==> src/rtl/pipeline_hazard_ctrl.sv <==
// Pipeline hazard controller: data-memory wait freeze with timeout error, taken-branch flush
// and load-use stall. Define STALL_CNT_EN to build the saturating stall-cycle counter.
module pipeline_hazard_ctrl #(
  parameter int unsigned TIMEOUT = 15
) (
  input  logic        clk,
  input  logic        rst,
  input  logic        IDEXMemRead_in,
  input  logic [4:0]  IDEXRd_in,
  input  logic [4:0]  IFIDRs1_in,
  input  logic [4:0]  IFIDRs2_in,
  input  logic        BranchTaken_in,
  input  logic        MEMReq_in,
  input  logic        DmemReady_in,
  output logic        PCWrite_out,
  output logic        IFIDWrite_out,
  output logic        IDEXWrite_out,
  output logic        EXMEMWrite_out,
  output logic        IFIDFlush_out,
  output logic        IDEXFlush_out,
  output logic        MEMWBBubble_out,
  output logic        MemErr_out,
  output logic [31:0] StallCnt_out
);

  typedef enum logic [1:0] {
    IDLE = 2'd0,
    WAIT = 2'd1,
    ERR  = 2'd2
  } state_t;

  localparam logic [3:0] TIMEOUT_CNT = 4'(TIMEOUT);

  state_t     state, state_next;
  logic [3:0] wait_cnt, wait_cnt_next;
  logic       freeze;
  logic       load_use;

  // NOTE: sequential state uses non-blocking (<=) so every flop samples pre-edge values.
  always_ff @(posedge clk or posedge rst) begin
    if (rst) begin
      state    <= IDLE;
      wait_cnt <= 4'd0;
    end else begin
      state    <= state_next;
      wait_cnt <= wait_cnt_next;
    end
  end

  // NOTE: every always_comb output gets a default first so no path leaves it unassigned (no latch).
  always_comb begin
    state_next    = state;
    wait_cnt_next = wait_cnt;
    freeze        = 1'b0;
    case (state)
      IDLE: begin
        if (MEMReq_in && !DmemReady_in) begin
          freeze        = 1'b1;
          state_next    = WAIT;
          wait_cnt_next = 4'd1;
        end
      end
      WAIT: begin
        if (DmemReady_in) begin
          state_next    = IDLE;
          wait_cnt_next = 4'd0;
        end else begin
          freeze = 1'b1;
          if (wait_cnt == TIMEOUT_CNT) begin
            state_next = ERR;
          end else begin
            wait_cnt_next = wait_cnt + 4'd1;
          end
        end
      end
      ERR: begin
        freeze = 1'b1;
      end
      default: begin
        state_next    = IDLE;
        wait_cnt_next = 4'd0;
      end
    endcase
  end

  // A load into x0 never produces a value worth waiting for.
  assign load_use = IDEXMemRead_in && (IDEXRd_in != 5'd0) &&
                    ((IDEXRd_in == IFIDRs1_in) || (IDEXRd_in == IFIDRs2_in));

  always_comb begin
    PCWrite_out     = 1'b0;
    IFIDWrite_out   = 1'b0;
    IDEXWrite_out   = 1'b0;
    EXMEMWrite_out  = 1'b0;
    IFIDFlush_out   = 1'b0;
    IDEXFlush_out   = 1'b0;
    MEMWBBubble_out = 1'b0;
    MemErr_out      = 1'b0;
    if (!rst) begin
      MemErr_out = (state == ERR);
      if (freeze) begin
        MEMWBBubble_out = 1'b1;
      end else if (BranchTaken_in) begin
        PCWrite_out    = 1'b1;
        IFIDWrite_out  = 1'b1;
        IDEXWrite_out  = 1'b1;
        EXMEMWrite_out = 1'b1;
        IFIDFlush_out  = 1'b1;
        IDEXFlush_out  = 1'b1;
      end else if (load_use) begin
        IDEXWrite_out  = 1'b1;
        EXMEMWrite_out = 1'b1;
        IDEXFlush_out  = 1'b1;
      end else begin
        PCWrite_out    = 1'b1;
        IFIDWrite_out  = 1'b1;
        IDEXWrite_out  = 1'b1;
        EXMEMWrite_out = 1'b1;
      end
    end
  end

`ifdef STALL_CNT_EN
  logic [31:0] stall_cnt;

  always_ff @(posedge clk or posedge rst) begin
    if (rst) begin
      stall_cnt <= 32'd0;
    end else if (!PCWrite_out && (stall_cnt != 32'hFFFF_FFFF)) begin
      stall_cnt <= stall_cnt + 32'd1;
    end
  end

  assign StallCnt_out = stall_cnt;
`else
  assign StallCnt_out = 32'd0;
`endif

endmodule

==> config.mk <==
export PLATFORM = asap7
export DESIGN_NAME = pipeline_hazard_ctrl
export DESIGN_NICKNAME = d
export VERILOG_FILES = /design/src/rtl/pipeline_hazard_ctrl.sv
export SDC_FILE = /design/constraint.sdc
export NUM_CORES = 1
export LEC_CHECK = 0
export BUFFER_PORTS_ARGS = -buffer_cell BUFx4_ASAP7_75t_R
export CAP_MARGIN = 40
export CORE_MARGIN = 1.5
export CORE_UTILIZATION = 40
export CORNER = TC
export CTS_CLUSTER_SIZE = 30
export DETAILED_ROUTE_END_ITERATION = 16
export PLACE_DENSITY = 0.86
export SKIP_CTS_REPAIR_TIMING = 1
export SYNTH_ARGS = -nofsm -noshare
export SYNTH_HDL_FRONTEND = slang
export SYNTH_SLANG_ARGS = --single-unit
==> constraint.sdc <==
# times in ps, capacitances in fF
create_clock -name clk -period 380 [get_ports clk]
set_clock_uncertainty 15 [all_clocks]
set_input_delay 38 -clock clk [delete_from_list [all_inputs] [get_ports clk]]
set_output_delay 38 -clock clk [all_outputs]
set_load 0.5 [all_outputs]
==> impl_metrics.ini, run 1 <==
[power]
internal_power_mw = 0.02906
power_frac_comb_pct = 37.1
power_switching_mw = 0.01340
static-leakage-power_nw = 10.67
swShare_pct = 31.55
p_per_area_nw_per_um2 = 3015
ir_drop_v = 0.001086
seqPwrFrac_pct = 28.4
clock_power_share_pct = 34.6
power_mw = 0.04246

[synthesis]
synth.largest_area_cell = BUFx2
syn_inst = 99
synth_xor_area_share_pct = 15.50
synth_comb_area_leader = buffers and inverters
synth_cell_type_count = 25
synthesis.area_um2 = 11.01
synth_top_area_share_pct = 23.84
synth.area.top_cells = BUFx2, DFFASRHQNx1, XNOR2x1
yosys.area_share.simple_pct = 20.00
synth-compound-area-share_pct = 14.83
synth_adder_area_share_pct = 0
synth_area_per_cell_um2 = 0.1112
synth-seq-cells = 6
yosysWarnings = 1
seq_area_frac_synth_pct = 20.66

[critical_path]
reg2reg_setup_slack_ps = 149
crit_chain = NAND2x1 > OA211x2 > AND2x2 > BUFx4
cp_slowest_cell = DFFASRHQNx1
worstPathMaxFanout = 13
rr_endpoint = wait_cnt[1]$_DFFE_PP0P_
critPathArrivalTime_ps = 264
worst_r2r_path_depth = 4
crit_type = reg2out
cp-end-kind = output pin
slowest_delay_ps = 97
r2r_start = wait_cnt[1]$_DFFE_PP0P_
worstPathRequired_ps = 327
start_kind = register

[final_layout]
n_fill_cell = 138
nets = 153
final_util_pct = 55.90
drive_gt1_share_pct = 34.62
synthToLayoutAreaGrowth_pct = 27.95
antenna_cells = 0

[place]
io_buffers = 28
dp_worst_setup_slack_ps = 104.2
gp_congestion = 0.5003
hpwl_um = 232.7

[worst_hold_path]
hold_class = in2async

[die]
rows = 18
io_pins = 61
core_area_um2 = 25.19
die_area_um2 = 67.98
die_w_um = 8.245
initial_utilization_pct = 43.69
die_h_um = 8.245

[route]
drt-initial-drc-count = 5
first_pass_iters = 2
vias = 841
drcViolationCount = 0
avgRoutedWirePerCell_um = 1.566
vias_per_cell = 5.066
drt_wl_total_um = 260
ant_nets = 0

[cts]
cts_sinks = 6
cts.clk_slew.worst_paths_ps = 13
cts_buffers = 3
ctsLongestPathBuffers = 2
htreeDepth = 1
cts_root_buf = BUFx2
clkLatencyLatePin_ps = 36
cts_tree = done

[sta]
hold_slack_ps = 10.04
setup_viol = 0
fmax_ghz = 3.155
drv_slew = 0
rsz0062_at_grt = false
hold_viol = 0
worstMarginPinSlew_ps = 97.46
finalWorstSetupSlack_ps = 63.05
tns_ps = 0
slew_headroom_pct = 69.54
period_share_pct = 83.41
finalWorstPathRequiredPeriod_ps = 316.9

[job]
maxCapViolations = 0

[outcome]
status = complete, no violations

[global_route]
grt_usage_pct = 4.561
grt_pass1_vias = 847
grt_overflow = 0
grt_pass1_wl_um = 396
grt_max_degree = 14
==> placed cells by master, fill, tap and decap left out, types with 4 or more instances in the layout <==
cell type	netlist	routed
AND2x2	4	4
BUFx4	0	28
DFFASRHQNx1	6	6
INVx1	11	11
NAND2x1	4	4
OA211x2	4	4
TIEHIx1	1	6
TIELOx1	1	32
XNOR2x1	7	7
==> power groups by stage <==
stage | clock [mW] | sequential (mW) | combinational [mW]
4_1_cts | 0.0148 | 0.0121 | 0.0154
3_5_place_dp | 0 | 0.0123 | 0.0154
3_3_place_gp | 0 | 0.0123 | 0.0152
2_1_floorplan | 0 | 0.0123 | 0.0126
6_report | 0.0147 | 0.0121 | 0.0157
5_1_grt | 0.0157 | 0.0120 | 0.0166
==> cells in the mapped netlist <==
cell         number
OR4x1             3
AND2x2            4
OR5x1             1
AO21x1            1
AO22x1            1
OR3x2             1
DFFASRHQNx1       6
XNOR2x2           3
OA21x2            1
AND5x2            1
TIELOx1           1
TIEHIx1           1
AOI21x1           1
OA211x2           4
AO221x1           1
OAI21x1           2
NAND2x1           4
AND3x1            1
XNOR2x1           7
INVx1            11
AOI211x1          2
AND5x1            1
AND4x1            3
OR3x1             2
BUFx2            36
==> routing by layer <==
| metal | GRT usage (%) | vias up | wire length [um] |
|---|---|---|---|
| M1 | - | 310 | - |
| M2 | 6.856 | 419 | 67 |
| M3 | 8.970 | 82 | 123 |
| M4 | 4.722 | 30 | 49 |
| M5 | 2.030 | 0 | 19 |
| M6 | 0 | 0 | 0 |
| M7 | 0 | - | 0 |
==> layout make-up <==
class,count,area (um^2),share of cell area [%]
clock buffers,3,0.2187,1.553
inverters,11,0.4811,3.416
multi-input cells,44,5.540,39.34
flip-flops and latches,6,2.274,16.15
well taps,36,1.050,7.453
tie cells,38,1.662,11.80
repair buffers,28,2.858,20.29
==> flip-flops by register name, summed over array words and instances (netlist names) <==
signal and count:
wait_cnt 4, state 2
==> per-stage QoR <==
| stage | std cells | cell area [um^2] |
|---|---|---|
| detailed placement | 163 | 13.87 |
| global route | 166 | 14.08 |
| CTS | 166 | 14.08 |
| global placement | 163 | 13.87 |
| floorplan | 135 | 12.58 |
| finish | 166 | 14.08 |
==> how the worst max path moves through the flow <==
stage | slack [ps] | startpoint | end
after global placement | 107 | state[0]$_DFFE_PP0P_ | IFIDFlush_out
after floorplan | 144 | state[1]$_DFFE_PP0P_ | IFIDFlush_out
final | 63 | state[0]$_DFFE_PP0P_ | IFIDFlush_out
after global routing | 55 | state[0]$_DFFE_PP0P_ | IFIDFlush_out
after detailed placement | 104 | state[0]$_DFFE_PP0P_ | IFIDFlush_out
after CTS | 63 | state[0]$_DFFE_PP0P_ | IFIDFlush_out
==> logic make-up after synthesis <==
family                    after synthesis
DFF                                     6
AOI/OAI and AO/OA                      13
xor gates and xnor gates               10
buffers and inverters                  47
and+or+nand+nor                        21
other                                   2
==> worst max-delay path, delay by kind of cell, from the launching register on <==
family          cells  cell delay, ps
simple gates        2              55
buf+inv             1              24
compound gates      1              51
flops               1              97
Note: power is estimated with default switching activity, not from simulation.
==> run 2: changes to the inputs <==
- clock period: 380 -> 300 ps (I/O delays scaled with it)
==> run 2 against run 1 <==
  * Non-clock buffer count grew 1
  * Largest cell class unchanged
  * Register-to-register slack lost 79 ps
  * Clock power up 26%
==> impl_metrics.ini, run 2 (synthesis gave the netlist of run 1 again) <==
[sta]
slew_headroom_pct = 78.18
hold_slack_ps = 1.152
finalWorstPathRequiredPeriod_ps = 291.3
period_share_pct = 97.11
worstMarginPinSlew_ps = 69.83
fmax_ghz = 3.433
hold_viol = 0
tns_ps = 0
rsz0062_at_grt = false
setup_viol = 0
drv_slew = 0

[final_layout]
multi_input_area_um2 = 5.540
top_register = wait_cnt
seq_area_um2 = 2.274
reg_top3 = wait_cnt x4, state x2
final_util_pct = 56.25
final_common_cell = TIELOx1
drive_gt1_share_pct = 35.11
mostFrequentLayoutCells = TIELOx1, BUFx4, INVx1, XNOR2x1
antenna_cells = 0
final_cells = 167
synthToLayoutAreaGrowth_pct = 28.74
n_fill_cell = 159
largest_reg_flops = 4
nets = 154

[place]
gp_congestion = 0.4989
io_buffers = 28
hpwl_um = 237.2
dp_cells = 164

[die]
rows = 18
io_pins = 61
die_area_um2 = 67.98
core_area_um2 = 25.19
initial_utilization_pct = 43.69
die_w_um = 8.245
die_h_um = 8.245

[power]
ir_drop_v = 0.001888
static-leakage-power_nw = 10.88
p_per_area_nw_per_um2 = 3786

[cts]
cts_root_buf = BUFx2
cts_buffers = 3
cts_tree = done
clkLatencyLatePin_ps = 36
cts.clk_slew.worst_paths_ps = 13
htreeDepth = 1
cts_sinks = 6
ctsLongestPathBuffers = 2

[critical_path]
r2r_start = wait_cnt[1]$_DFFE_PP0P_
worstPathRequired_ps = 255
reg2reg_setup_slack_ps = 70
crit_start = state[0]$_DFFE_PP0P_
crit_type = reg2out
worstPathMaxFanout = 8
rr_endpoint = wait_cnt[1]$_DFFE_PP0P_
worst_r2r_path_depth = 4
start_kind = register
worstSetupEndpoint = IFIDFlush_out
critPathArrivalTime_ps = 246
cp-end-kind = output pin

[worst_hold_path]
hold_class = in2async

[route]
m4_wirelength_um = 42
drcViolationCount = 0
dr_wl_m3_um = 117
avgRoutedWirePerCell_um = 1.539
drt_wl_total_um = 257
first_pass_iters = 1
vias_per_cell = 5.036
vias = 841
drt-m2-wl_um = 80
ant_nets = 0
drt-initial-drc-count = 0

[global_route]
grt_pass1_vias = 884
grt_pass1_wl_um = 393
grt_max_degree = 10
grt_usage_pct = 4.487
grt_overflow = 0

[outcome]
status = complete, no violations

[job]
maxCapViolations = 0
## run 2: changes by cell type in the layout (fill, tap and decap cells not counted), sizes merged
cell / previous run / this run
BUF: 31 / 32
## run 2: power by group
group / leakage, nW / switching (mW) / internal, mW / total, mW
sequential: 0.975 / 0 / 0.0153 / 0.0153
combinational: 9.70 / 0.00852 / 0.0114 / 0.0199
clock: 0.205 / 0.00832 / 0.0101 / 0.0185
## run 2: worst min path at each step
stage,from,slack (ps),cells past startpoint,endpoint
2_1_floorplan,rst,10,1,state[0]$_DFFE_PP0P_
3_3_place_gp,rst,40,2,state[1]$_DFFE_PP0P_
3_5_place_dp,rst,40,2,state[1]$_DFFE_PP0P_
4_1_cts,rst,0.9,2,state[1]$_DFFE_PP0P_
5_1_grt,rst,1,2,state[1]$_DFFE_PP0P_
6_report,rst,1,2,state[1]$_DFFE_PP0P_
## run 2: cell type report
class	count	area share [%]
Inverter	11	3.395
Tap cell	36	7.407
Sequential cell	6	16.05
Clock buffer	3	1.543
Tie cell	38	11.73
Timing Repair Buffer	29	20.78
Multi-Input combinational cell	44	39.09
## run 2: routing by layer
metal  track usage [%]  vias up  share of wire, %
M1                   -      313                 -
M2               7.388      407                31
M3               8.741       89                46
M4               3.935       32                16
M5               2.091        0               6.6
M6                   0        0                 0
M7                   0        -                 0
## run 2: stage by stage
step	instance area, um^2	total power [mW]	setup WS, ps
floorplan	12.58	0.03158	71.71
global placement	13.95	0.03487	53.06
detailed placement	13.95	0.03508	50.67
CTS	14.17	0.05349	10.28
global route	14.17	0.05629	3.943
finish	14.17	0.05366	8.669
## run 2: worst max-delay path, cell delays in order (launching register included)
cell and delay [ps]:
DFFASRHQNx1 85, AND2x2 39, OA211x2 38, AND2x2 23, BUFx4 24
